File: config.mk
export PLATFORM = ihp-sg13g2
export DESIGN_NAME = dac_write_arbiter_flat
export DESIGN_NICKNAME = d
export VERILOG_FILES = /design/src/rtl/dac_write_arbiter_if.sv /design/src/rtl/dac_write_arbiter.sv /design/src/flat_wrapper.sv
export SDC_FILE = /design/constraint.sdc
export NUM_CORES = 1
export LEC_CHECK = 0
export ABC_AREA = 1
export CAP_MARGIN = 20
export CORE_MARGIN = 25
export CORE_UTILIZATION = 28
export DETAILED_ROUTE_END_ITERATION = 10
export DONT_BUFFER_PORTS = 1
export SLEW_MARGIN = 10
export SYNTH_ARGS = -nofsm -noshare
export SYNTH_HDL_FRONTEND = slang
export SYNTH_SLANG_ARGS = --single-unit
File: constraint.sdc
create_clock -name CLOCK_10M -period 4.3 [get_ports CLOCK_10M]
set_input_delay 0.215 -clock CLOCK_10M [delete_from_list [all_inputs] [get_ports CLOCK_10M]]
set_output_delay 0.215 -clock CLOCK_10M [all_outputs]
set_load 0.005 [all_outputs]
File: src/rtl/dac_write_arbiter_if.sv
// -----------------------------------------------------------------------------
// dac_write_arbiter_if
// Handshake between the DAC write arbiter and one SPI_DAC8531 serializer.
//   DA_TR    trigger, driven by the arbiter, high while a write is launched
//   DA_DATA  16-bit word to serialize, driven by the arbiter
//   DA_OVER  serializer idle flag (1 = idle), driven by the serializer
// Modports: master = arbiter side, slave = serializer side.
// -----------------------------------------------------------------------------
interface dac_write_arbiter_if;
  logic        DA_TR;
  logic [15:0] DA_DATA;
  logic        DA_OVER;

  modport master (output DA_TR, output DA_DATA, input DA_OVER);
  modport slave  (input DA_TR, input DA_DATA, output DA_OVER);
endinterface

File: src/rtl/dac_write_arbiter.sv
// -----------------------------------------------------------------------------
// dac_write_arbiter
// Shares one SPI_DAC8531 serializer between NUM_REQ writers. Round-robin
// arbitration, one write in flight, completion tracked through DA_OVER, a
// forced idle gap after every write and a timeout on a hung serializer.
// Ports:
//   CLOCK_10M  system clock, rising edge
//   RESET      synchronous, active-high reset
//   REQ        per-requester write request, held until GNT
//   REQ_DATA   requester k data in bits [16k+15:16k]
//   GNT        one-cycle pulse: requester k data captured
//   DONE       one-cycle pulse: requester k write finished
//   dac        serializer handshake (DA_TR, DA_DATA, DA_OVER)
//   BUSY       high in every state except IDLE
//   ERR        sticky timeout flag
//   LAST_DATA  last value successfully written
// -----------------------------------------------------------------------------
module dac_write_arbiter #(
  parameter int NUM_REQ    = 3,
  parameter int GAP_CYCLES = 100,
  parameter int TIMEOUT    = 1000,
  parameter int SKIP_SAME  = 1
) (
  input  logic                   CLOCK_10M,
  input  logic                   RESET,
  input  logic [NUM_REQ-1:0]     REQ,
  input  logic [16*NUM_REQ-1:0]  REQ_DATA,
  output logic [NUM_REQ-1:0]     GNT,
  output logic [NUM_REQ-1:0]     DONE,
  dac_write_arbiter_if.master    dac,
  output logic                   BUSY,
  output logic                   ERR,
  output logic [15:0]            LAST_DATA
);

  localparam int IW      = (NUM_REQ > 1) ? $clog2(NUM_REQ) : 1;
  localparam int CNT_TOP = (GAP_CYCLES > TIMEOUT) ? GAP_CYCLES : TIMEOUT;
  // LAUNCH also uses the counter (0..2), so it never gets narrower than that.
  localparam int CW      = $clog2(((CNT_TOP > 2) ? CNT_TOP : 2) + 1);

  localparam logic [CW-1:0] CNT_SAT  = '1;
  localparam logic [CW-1:0] TR_LAST  = CW'(2);
  localparam logic [CW-1:0] GAP_LAST = CW'((GAP_CYCLES > 0) ? GAP_CYCLES - 1 : 0);
  localparam logic [CW-1:0] TO_LAST  = CW'((TIMEOUT > 0) ? TIMEOUT - 1 : 0);

  typedef enum logic [2:0] {
    IDLE, LAUNCH, WAIT_BUSY, WAIT_DONE, GAP
  } state_t;

  state_t               state, state_d;
  logic [CW-1:0]        cnt;
  logic [IW-1:0]        ptr;
  logic [NUM_REQ-1:0]   cur_sel;
  logic                 last_valid;
  logic                 skip_pend;

  logic                 win_valid;
  logic [IW-1:0]        win_idx;
  logic [IW-1:0]        cand;
  logic [NUM_REQ-1:0]   win_onehot;
  logic [15:0]          win_data;
  logic                 grant;
  logic                 skip;
  logic                 write_ok;
  logic                 timeout_hit;

  // With no gap configured a finished write goes straight back to IDLE.
  function automatic state_t post_write();
    if (GAP_CYCLES > 0) return GAP;
    return IDLE;
  endfunction

  // Round-robin winner: first set REQ bit searching upward from ptr+1.
  // NOTE: every signal written here gets a default first, so no latch is inferred.
  always_comb begin
    win_valid  = 1'b0;
    win_idx    = ptr;
    cand       = ptr;
    win_onehot = '0;
    for (int i = 1; i <= NUM_REQ; i++) begin
      cand = IW'((int'(ptr) + i) % NUM_REQ);
      if (!win_valid && REQ[cand]) begin
        win_valid = 1'b1;
        win_idx   = cand;
      end
    end
    win_onehot[win_idx] = 1'b1;
  end

  assign win_data = REQ_DATA[{win_idx, 4'b0000} +: 16];
  assign grant    = (state == IDLE) && win_valid && dac.DA_OVER;
  assign skip     = (SKIP_SAME != 0) && last_valid && (win_data == LAST_DATA);

  // State register.
  // NOTE: sequential state uses non-blocking assignments so every flop
  // samples the pre-edge values regardless of process order.
  always_ff @(posedge CLOCK_10M) begin
    if (RESET) state <= IDLE;
    else       state <= state_d;
  end

  // Next-state logic.
  always_comb begin
    state_d = state;
    unique case (state)
      IDLE:      if (grant) state_d = skip ? post_write() : LAUNCH;
      LAUNCH:    if (cnt == TR_LAST) state_d = WAIT_BUSY;
      WAIT_BUSY: if (!dac.DA_OVER) state_d = WAIT_DONE;
                 else if (timeout_hit) state_d = post_write();
      WAIT_DONE: if (write_ok || timeout_hit) state_d = post_write();
      GAP:       if (cnt == GAP_LAST) state_d = IDLE;
      default:   state_d = IDLE;
    endcase
  end

  // Output decode. The first LAUNCH cycle carries GNT, the next two carry TR.
  always_comb begin
    dac.DA_TR   = (state == LAUNCH) && (cnt != '0);
    BUSY        = (state != IDLE);
    write_ok    = (state == WAIT_DONE) && dac.DA_OVER;
    timeout_hit = (cnt == TO_LAST) &&
                  (((state == WAIT_BUSY) && dac.DA_OVER) ||
                   ((state == WAIT_DONE) && !dac.DA_OVER));
  end

  // Per-state cycle counter: cleared on every state change, saturating.
  always_ff @(posedge CLOCK_10M) begin
    if (RESET)                 cnt <= '0;
    else if (state_d != state) cnt <= '0;
    else if (cnt != CNT_SAT)   cnt <= cnt + 1'b1;
  end

  // Datapath and handshake registers.
  always_ff @(posedge CLOCK_10M) begin
    if (RESET) begin
      GNT         <= '0;
      DONE        <= '0;
      dac.DA_DATA <= '0;
      ERR         <= 1'b0;
      LAST_DATA   <= '0;
      last_valid  <= 1'b0;
      ptr         <= IW'(NUM_REQ - 1);
      cur_sel     <= '0;
      skip_pend   <= 1'b0;
    end else begin
      GNT       <= '0;
      DONE      <= '0;
      skip_pend <= 1'b0;
      if (grant) begin
        GNT         <= win_onehot;
        dac.DA_DATA <= win_data;
        ptr         <= win_idx;
        cur_sel     <= win_onehot;
        skip_pend   <= skip;
      end
      // A skipped write completes one cycle after its grant.
      if (skip_pend) DONE <= cur_sel;
      if (write_ok) begin
        DONE       <= cur_sel;
        LAST_DATA  <= dac.DA_DATA;
        last_valid <= 1'b1;
      end
      if (timeout_hit) ERR <= 1'b1;
    end
  end

endmodule

File: src/flat_wrapper.sv
// flat-port wrapper written by rule: the top's interface ports become plain ports
module dac_write_arbiter_flat 
#(
  parameter int NUM_REQ    = 3,
  parameter int GAP_CYCLES = 100,
  parameter int TIMEOUT    = 1000,
  parameter int SKIP_SAME  = 1
)
  (CLOCK_10M, RESET, REQ, REQ_DATA, GNT, DONE, BUSY, ERR, LAST_DATA, dac_DA_TR, dac_DA_DATA, dac_DA_OVER);
  dac_write_arbiter_if dac_i ();
  input  logic CLOCK_10M;
  input  logic RESET;
  input  logic [NUM_REQ-1:0] REQ;
  input  logic [16*NUM_REQ-1:0] REQ_DATA;
  output logic [NUM_REQ-1:0] GNT;
  output logic [NUM_REQ-1:0] DONE;
  output logic BUSY;
  output logic ERR;
  output logic [15:0] LAST_DATA;
  output wire logic [$bits(dac_i.DA_TR)-1:0] dac_DA_TR;
  output wire logic [$bits(dac_i.DA_DATA)-1:0] dac_DA_DATA;
  input wire logic [$bits(dac_i.DA_OVER)-1:0] dac_DA_OVER;
  assign dac_DA_TR = dac_i.DA_TR;
  assign dac_DA_DATA = dac_i.DA_DATA;
  assign dac_i.DA_OVER = dac_DA_OVER;
  dac_write_arbiter #(.NUM_REQ(NUM_REQ), .GAP_CYCLES(GAP_CYCLES), .TIMEOUT(TIMEOUT), .SKIP_SAME(SKIP_SAME)) u_core (.CLOCK_10M(CLOCK_10M), .RESET(RESET), .REQ(REQ), .REQ_DATA(REQ_DATA), .GNT(GNT), .DONE(DONE), .dac(dac_i), .BUSY(BUSY), .ERR(ERR), .LAST_DATA(LAST_DATA));
endmodule
==> flow_metrics.py, run 1 <==
metrics = {
    "outcome": {
        "status": "finished, violations left",
        "violations": "max-fanout violations",
    },
    "power_and_ir_drop": {
        "peakVddDrop_mv": 6.01,
        "p_per_area_nw_per_um2": 351,
        "leakagePower_uw": 1.05,
    },
    "yosys": {
        "yosys_warnings": 1,
        "yosysSeqAreaShare_pct": 41.7,
        "syn_inst": 522,
        "ys_seq_elements": 59,
        "synth_area_um2": 6930,
        "syn_avg_cell_area_um2": 13.3,
        "synthDistinctLibCells": 30,
    },
    "job": {
        "drv_cap": 0,
    },
    "clock_network": {
        "cts.sinks": 59,
        "postCtsResizedCells": 0,
        "cts_buffers": 17,
        "h-tree-depth": 4,
        "cts_tree": "built",
        "cts-root-buf": "buf_8",
        "cts_buffer_depth": 2,
        "clk_pin_slew_worst_paths_ns": 0.03,
        "clk_latency_ns": 0.29,
    },
    "die": {
        "die_x_um": 207,
        "fp.dieH_um": 207,
        "die_area_um2": 43000,
        "rows": 41,
        "boundaryPins": 95,
        "start_util_pct": 28.6,
        "tapCellCount": 0,
        "core_um2": 24300,
    },
    "setup_path": {
        "endpoint_kind": "register",
        "critPathLaunchType": "register",
        "path_class": "register to register",
        "path_max_fanout": 8,
        "cp_data_required_time_ns": 4.47,
        "r2r_slack_ns": 1.37,
        "cp.arrival_ns": 3.10,
    },
    "finish": {
        "diodes": 0,
        "drive_gt1_share_pct": 5.41,
        "final_core_util_pct": 32.9,
        "fin_cells": 610,
        "syn2layout_area_growth_pct": 15.0,
        "nets": 661,
    },
    "timing": {
        "setup_viol": 0,
        "holdWs_ns": 0.0280,
        "tightest_slew_ns": 0.394,
        "finalClockSkew_ns": 0.00270,
        "fin_tns_setup_ns": 0,
        "fin_ws_ns": 1.37,
        "min_period_ns": 2.93,
        "drv_fanout": 1,
        "max_clock_freq_mhz": 342,
        "finalCritPeriodShare_pct": 68.1,
        "worst_slew_margin_rel_pct": 84.3,
        "slew_violations": 0,
        "rsz0062_at_grt": "no",
        "hold_viol": 0,
    },
    "detailed_routing": {
        "wirelength_um": 16800,
        "drc_errors": 0,
        "num_vias": 3487,
        "drt_iter0_drc": 199,
        "first_pass_iters": 4,
        "wl_per_cell_um": 27.6,
        "viasPerCell": 5.72,
        "antenna_left": 0,
    },
    "global_routing": {
        "grt_pass1_wl_um": 25100,
        "grt-ovfl-total": 0,
        "use_metal2_pct": 14.0,
        "antenna_found_initial": 0,
        "gr-max-usage-layer": "Metal2",
        "grt_pass1_vias": 3444,
        "use_metal4_pct": 0,
        "grt_max_degree": 17,
        "grt_usage_pct": 5.47,
        "grtUsagemetal3_pct": 8.51,
    },
    "place": {
        "hpwl_um": 14200,
        "portBuffers": 0,
        "gp_congestion": 0.534,
        "dp_slack_ns": 1.40,
        "dp_cells": 586,
    },
    "min_path": {
        "hp-class": "input pin to register",
    },
}
[cell usage after synthesis, drive strengths merged]
cell type	count	area (um2)
a21o	1	12.7
a21oi	44	405
a221oi	1	14.5
and2	1	9.07
buf	24	401
dfrbpq	59	2890
inv	50	279
nand2	102	766
nand2b	4	36.3
nand3	74	671
nand4	2	21.8
nor2	58	435
nor2b	17	161
nor3	23	209
nor4	3	32.7
o21ai	46	417
or2	2	18.1
tiehi	1	7.26
xnor2	9	131
xor2	1	14.5
[state kept, by name (all words and copies together) (netlist names)]
signal / count
u_core.ERR: 1
u_core.skip_pend: 1
u_core.cur_sel: 3
u_core.dac.DA_DATA: 16
u_core.cnt: 10
u_core.LAST_DATA: 16
u_core.GNT: 3
u_core.state: 3
u_core.ptr: 2
u_core.DONE: 3
u_core.last_valid: 1
[repair_timing]
action / 4_1_cts / 5_1_grt
setup buffers: 0 / 0
hold buffers: 1 / 0
endpoints found under the hold margin: 10 / 0
[area by class of cell]
class | instances | area, um2
flip-flops and latches | 59 | 2890
clock buffers | 17 | 749
multi-input cells | 388 | 3350
repair buffers | 32 | 241
fillers | 1645 | 16300
inverters | 50 | 279
clock inverters | 5 | 27.2
tie cells | 59 | 428
[final timing paths]
| kind | start | to | depth (start not counted) |
|---|---|---|---|
| worst min-delay path | RESET | u_core.ptr[1] | 2 |
| worst min register to register | u_core.cur_sel[1] | u_core.DONE[1] | 2 |
| worst max-delay path | u_core.ptr[1] | u_core.cnt[2] | 24 |
| worst max register to register | u_core.ptr[1] | u_core.cnt[2] | 24 |
[per-layer routing]
| metal | wire length (um) | vias up |
|---|---|---|
| Metal1 | - | 1879 |
| Metal2 | 9230 | 1550 |
| Metal3 | 7240 | 58 |
| Metal4 | 360 | 0 |
| Metal5 | 0 | - |
[cell families (layout without fill, tap and decap cells)]
group | Yosys count | after routing | share of synthesized area [%]
and+or+nand+nor | 286 | 286 | 34.0
DFF | 59 | 59 | 41.7
buffers and inverters | 74 | 104 | 9.81
xor gates and xnor gates | 10 | 10 | 2.09
other | 1 | 59 | 0.105
AOI/OAI and AO/OA | 92 | 92 | 12.2
[worst max-delay path, stage by stage (launching register included)]
cell and delay, ns:
dfrbpq_1 0.19, buf_1 0.18, xor2_1 0.20, nor2b_1 0.07
nor2_2 0.09, nand2_2 0.08, nor2b_2 0.09, nand2_2 0.07
nand2_2 0.06, buf_1 0.14, buf_1 0.14, buf_1 0.15
buf_1 0.21, nand3_1 0.14, nand2_1 0.06, nor2b_1 0.05
nand2_1 0.06, nand2_1 0.08, nor2_1 0.07, nand2_1 0.05
nor3_1 0.10, nand3_1 0.16, nand3_1 0.11, buf_1 0.17
nor3_1 0.08
[where the power goes]
part	switching [uW]	total (uW)	internal, uW
clock network	212	772	559
registers	65.7	943	877
logic	726	1080	356
[cell usage in the layout, fill, tap and decap left out, types with 3 or more instances in the layout]
cell type and count:
nand2_1 95, nand3_1 74, dfrbpq_1 59, tiehi 59
nor2_1 54, inv_1 53, o21ai_1 46, a21oi_1 43
buf_1 31, nor3_1 23, buf_16 16, nor2b_1 15
xnor2_1 9, nand2_2 7, nor2_2 4, nand2b_1 4
nor4_1 3
[through the flow]
step           total power (uW)  area, um2
2_1_floorplan              1910       7350
3_3_place_gp               2030       7170
3_5_place_dp               2040       7170
4_1_cts                    2820       7960
5_1_grt                    3000       7970
6_report                   2800       7970
Note: power is estimated with default switching activity, not from simulation.
==> run 2, diff against run 1 <==
- clock period: 4.3 -> 2.6 ns (I/O delays scaled with it)
==> flow_metrics.py, run 2 (synthesized netlist as in run 1, its figures left out) <==
metrics = {
    "setup_path": {
        "path_class": "register to register",
        "cp_cell_sequence": "xor2_1 -> nor2_2 -> nor2_2 -> nand3_1 -> nand3_1 -> nand2_2 -> buf_8 -> buf_2 -> buf_1 -> nand3_1 -> nand3_1 -> buf_1 -> inv_1 -> a21oi_1 -> nor2b_1 -> nand3_1 -> nand3_1 -> buf_2 -> nor3_1",
        "endpoint_kind": "register",
        "r2r_start": "u_core.ptr[1]",
        "cp_common_cell": "nand3_1",
        "path_max_fanout": 8,
        "slowest_stage": "dfrbpq_2",
        "max_stage_delay_ns": 0.23,
        "cp.arrival_ns": 2.53,
        "critPathLaunchType": "register",
        "cp_data_required_time_ns": 2.75,
        "cp-startpoint": "u_core.ptr[1]",
    },
    "finish": {
        "syn2layout_area_growth_pct": 19.9,
        "top_regs": "u_core.LAST_DATA: 16 flops, u_core.dac.DA_DATA: 16 flops, u_core.cnt: 10 flops",
        "diodes": 0,
        "nets": 688,
        "layout_common_cells": "90 x nand2_1, 74 x nand3_1, 59 x tiehi, 57 x dfrbpq_1, 53 x inv_1",
        "final_core_util_pct": 34.3,
        "drive_gt1_share_pct": 9.11,
        "final_common_cell": "nand2_1",
    },
    "global_routing": {
        "grt-ovfl-total": 0,
        "grtUsagemetal3_pct": 8.64,
        "gr-max-usage-layer": "Metal2",
        "grt_usage_pct": 5.46,
        "use_metal2_pct": 13.7,
        "use_metal4_pct": 0,
        "antenna_found_initial": 0,
        "grt_max_degree": 17,
        "grt_pass1_vias": 3459,
        "grt_pass1_wl_um": 25000,
    },
    "die": {
        "core_um2": 24300,
        "boundaryPins": 95,
        "die_x_um": 207,
        "rows": 41,
        "die_area_um2": 43000,
        "fp.dieH_um": 207,
        "start_util_pct": 28.6,
        "tapCellCount": 0,
    },
    "timing": {
        "setup_viol": 0,
        "tightest_slew_ns": 0.454,
        "fin_tns_setup_ns": 0,
        "hold_viol": 0,
        "drv_fanout": 1,
        "worst_slew_margin_rel_pct": 81.9,
        "slew_violations": 0,
        "fin_ws_ns": 0.220,
        "finalCritPeriodShare_pct": 91.5,
        "finalClockSkew_ns": 0.0112,
        "min_period_ns": 2.38,
        "max_clock_freq_mhz": 420,
    },
    "detailed_routing": {
        "antenna_left": 0,
        "wirelength_um": 17300,
        "viasPerCell": 5.61,
        "wl_per_cell_um": 27.2,
        "drt_iter0_drc": 184,
        "drc_errors": 0,
        "first_pass_iters": 4,
        "num_vias": 3575,
    },
    "power_and_ir_drop": {
        "peakVddDrop_mv": 6.79,
        "leakagePower_uw": 1.03,
        "p_per_area_nw_per_um2": 601,
    },
    "place": {
        "dp_slack_ns": 0.0770,
        "portBuffers": 0,
        "gp_congestion": 0.535,
        "hpwl_um": 14200,
    },
    "clock_network": {
        "clk_latency_ns": 0.30,
        "h-tree-depth": 4,
        "cts_buffers": 17,
        "cts-root-buf": "buf_8",
        "cts.sinks": 59,
        "cts_tree": "built",
        "clk_pin_slew_worst_paths_ns": 0.03,
        "cts_buffer_depth": 2,
    },
    "min_path": {
        "hp-class": "input pin to register",
        "worstHoldStart": "dac_DA_OVER",
    },
    "outcome": {
        "violations": "max-fanout violations",
        "status": "finished, violations left",
    },
    "job": {
        "drv_cap": 0,
    },
}
## run 2: cell count changes in the layout (fill, tap and decap cells not counted), moves of 3 or more
cell / delta
buf_4: +7
nand2_1: -5
buf_2: +4
buf_8: +3
nand2_2: +5
buf_1: +13
## run 2: metrics by stage
step | power [uW] | hold slack, ns | instances | instance area, um2
floorplan | 3160 | 0.233 | 580 | 7350
global placement | 3410 | 0.197 | 591 | 7220
detailed placement | 3420 | 0.198 | 591 | 7220
CTS | 4710 | 0.00475 | 614 | 8020
global route | 5330 | 0.0102 | 637 | 8310
finish | 5000 | 0.0202 | 637 | 8310
## run 2: report_power, final
part	switching (uW)	internal (uW)	total (uW)
sequential	120	1450	1570
clock	352	924	1280
combinational	1290	850	2140
## run 2: worst max-delay path: cells and delay by family (launching register included)
kind                   cells  cell delay (ns)
AO/OA/AOI/OAI              1             0.08
XOR/XNOR                   1             0.20
flip-flops                 1             0.23
buffers and inverters      6             0.60
AND/OR/NAND/NOR           11             1.11
## run 2: layout make-up
class	instances	area [um2]
inverter	50	279
fill	1625	15900
clock inverter	5	27.2
sequential	59	2890
multi-input combinational	388	3390
tie	59	428
clock buffer	17	749
timing repair buffer	59	544
## run 2: repair_timing
action / CTS / global route
endpoints found under the setup margin: 0 / 12
hold buffers: 1 / 0
setup buffers: 0 / 22
endpoints found under the hold margin: 11 / 0
gates resized for setup: 0 / 25
## run 2: worst paths after layout
| kind | endpoint | slack (ns) | cells after the start |
|---|---|---|---|
| max | u_core.cnt[3] | 0.22 | 19 |
| min | u_core.ERR | 0.02 | 3 |
| max reg2reg | u_core.cnt[3] | 0.22 | 19 |
| min reg2reg | u_core.DONE[1] | 0.28 | 2 |
## run 2: per-layer routing
metal	up-vias	wire, um	share of wire, %
Metal5	-	0	0
Metal2	1564	9490	55
Metal1	1945	-	-
Metal3	66	7480	43
Metal4	0	347	2.0
==> run 3, diff against run 2 <==
- CELL_PAD_IN_SITES_DETAIL_PLACEMENT: unset -> 0
- CELL_PAD_IN_SITES_GLOBAL_PLACEMENT: unset -> 1
- CORE_MARGIN: 25 -> unset
- PLACE_DENSITY_LB_ADDON: unset -> 0.1
==> flow_metrics.py, run 3 (synthesized netlist as in run 1, its figures left out) <==
metrics = {
    "clock_network": {
        "clk_pin_slew_worst_paths_ns": 0.03,
        "clk_latency_ns": 0.30,
        "h-tree-depth": 4,
        "cts_tree": "built",
        "cts-root-buf": "buf_8",
        "cts_buffer_depth": 2,
        "cts_buffers": 17,
        "cts.sinks": 59,
    },
    "global_routing": {
        "antenna_found_initial": 0,
        "grt_pass1_wl_um": 25900,
        "grt_pass1_vias": 3572,
        "grt_max_degree": 17,
        "grt-ovfl-total": 0,
        "grt_usage_pct": 6.57,
    },
    "finish": {
        "top_regs": "u_core.LAST_DATA: 16 flops, u_core.dac.DA_DATA: 16 flops, u_core.cnt: 10 flops",
        "final_common_cell": "nand2_1",
        "drive_gt1_share_pct": 8.13,
        "diodes": 0,
        "layout_common_cells": "94 x nand2_1, 74 x nand3_1, 59 x tiehi, 57 x dfrbpq_1",
        "nets": 678,
        "fin_cells": 627,
        "syn2layout_area_growth_pct": 18.2,
        "fin_area_um2": 8200,
    },
    "timing": {
        "worst_slew_margin_rel_pct": 88.4,
        "tightest_slew_ns": 0.291,
        "fin_ws_ns": 0.273,
        "slew_violations": 0,
        "finalClockSkew_ns": 0.0141,
        "drv_fanout": 1,
        "max_clock_freq_mhz": 430,
        "min_period_ns": 2.33,
        "fin_tns_setup_ns": 0,
        "finalCritPeriodShare_pct": 89.5,
        "hold_viol": 0,
        "rsz0062_at_grt": "no",
        "setup_viol": 0,
    },
    "setup_path": {
        "cp.arrival_ns": 2.50,
        "r2r_start": "u_core.ptr[0]",
        "cp_data_required_time_ns": 2.78,
        "path_class": "register to register",
        "endpoint_kind": "register",
        "path_max_fanout": 8,
        "critPathLaunchType": "register",
        "cp-startpoint": "u_core.ptr[0]",
    },
    "detailed_routing": {
        "drc_errors": 0,
        "drt_iter0_drc": 142,
        "wirelength_um": 17600,
        "first_pass_iters": 4,
        "antenna_left": 0,
        "viasPerCell": 5.73,
        "wl_per_cell_um": 28.0,
        "num_vias": 3592,
    },
    "die": {
        "start_util_pct": 28.5,
        "boundaryPins": 95,
        "core_um2": 24300,
        "rows": 41,
        "fp.dieH_um": 192,
        "die_x_um": 192,
        "tapCellCount": 0,
        "die_area_um2": 37000,
    },
    "power_and_ir_drop": {
        "peakVddDrop_mv": 12.7,
        "leakagePower_uw": 1.04,
        "design_power_total_uw": 4920,
        "p_per_area_nw_per_um2": 600,
    },
    "min_path": {
        "worstHoldStart": "dac_DA_OVER",
        "hp-class": "input pin to register",
    },
    "place": {
        "gp_congestion": 0.528,
        "hpwl_um": 14600,
        "placed_cell_area_um2": 7280,
        "dp_slack_ns": 0.0598,
        "portBuffers": 0,
        "dp_cells": 592,
    },
    "outcome": {
        "violations": "max-fanout violations",
        "status": "finished, violations left",
    },
    "job": {
        "drv_cap": 0,
    },
}
run 3: critical path, cell delays in order, from the launching register on:
cell	delay (ns)
dfrbpq_2	0.24
xor2_1	0.18
nor2b_1	0.07
nor2_2	0.09
nand2_2	0.08
nor2b_2	0.10
nor2_1	0.06
nand2_1	0.05
nand2_2	0.11
buf_1	0.16
buf_1	0.11
nand3_1	0.06
nand3_1	0.14
nand2_1	0.08
nand2_1	0.06
nor2_1	0.07
nand2_1	0.06
nor3_1	0.12
nand3_1	0.13
nand3_1	0.10
buf_4	0.13
nor3_1	0.04
run 3: timing repair:
item	4_1_cts	5_1_grt
setup endpoints to repair	0	12
hold endpoints to repair	11	0
hold buffers	1	0
resized for setup	0	6
setup buffers	0	10
run 3: worst paths after layout:
check	end	slack, ns	depth (start not counted)
setup / recovery	u_core.cnt[6]	0.27	21
hold / removal	u_core.ERR	0.03	3
setup reg to reg	u_core.cnt[6]	0.27	21
hold reg to reg	u_core.DONE[0]	0.27	2
run 3: power breakdown:
group	switching, uW	internal [uW]	total, uW
logic	1300	782	2080
clock network	359	925	1290
registers	103	1450	1560
run 3: cell type report:
cell class | instances | area (um2)
multi-input combinational | 388 | 3370
fill | 1653 | 16100
timing repair buffer | 49 | 454
tie | 59 | 428
inverter | 50 | 279
sequential | 59 | 2890
clock buffer | 17 | 749
clock inverter | 5 | 27.2
run 3: per-layer routing:
layer	vias up	track usage, %	routed length [um]
Metal5	-	0	0
Metal4	0	0	430
Metal3	57	10.7	7800
Metal2	1616	16.1	9340
Metal1	1919	-	-
run 3: metrics by stage:
step	hold slack (ns)	util (%)
after global placement	0.192	29.9
final	0.0348	33.7
after detailed placement	0.195	29.9
after global routing	0.0221	33.7
after CTS	0.0151	33.2
after floorplan	0.233	-
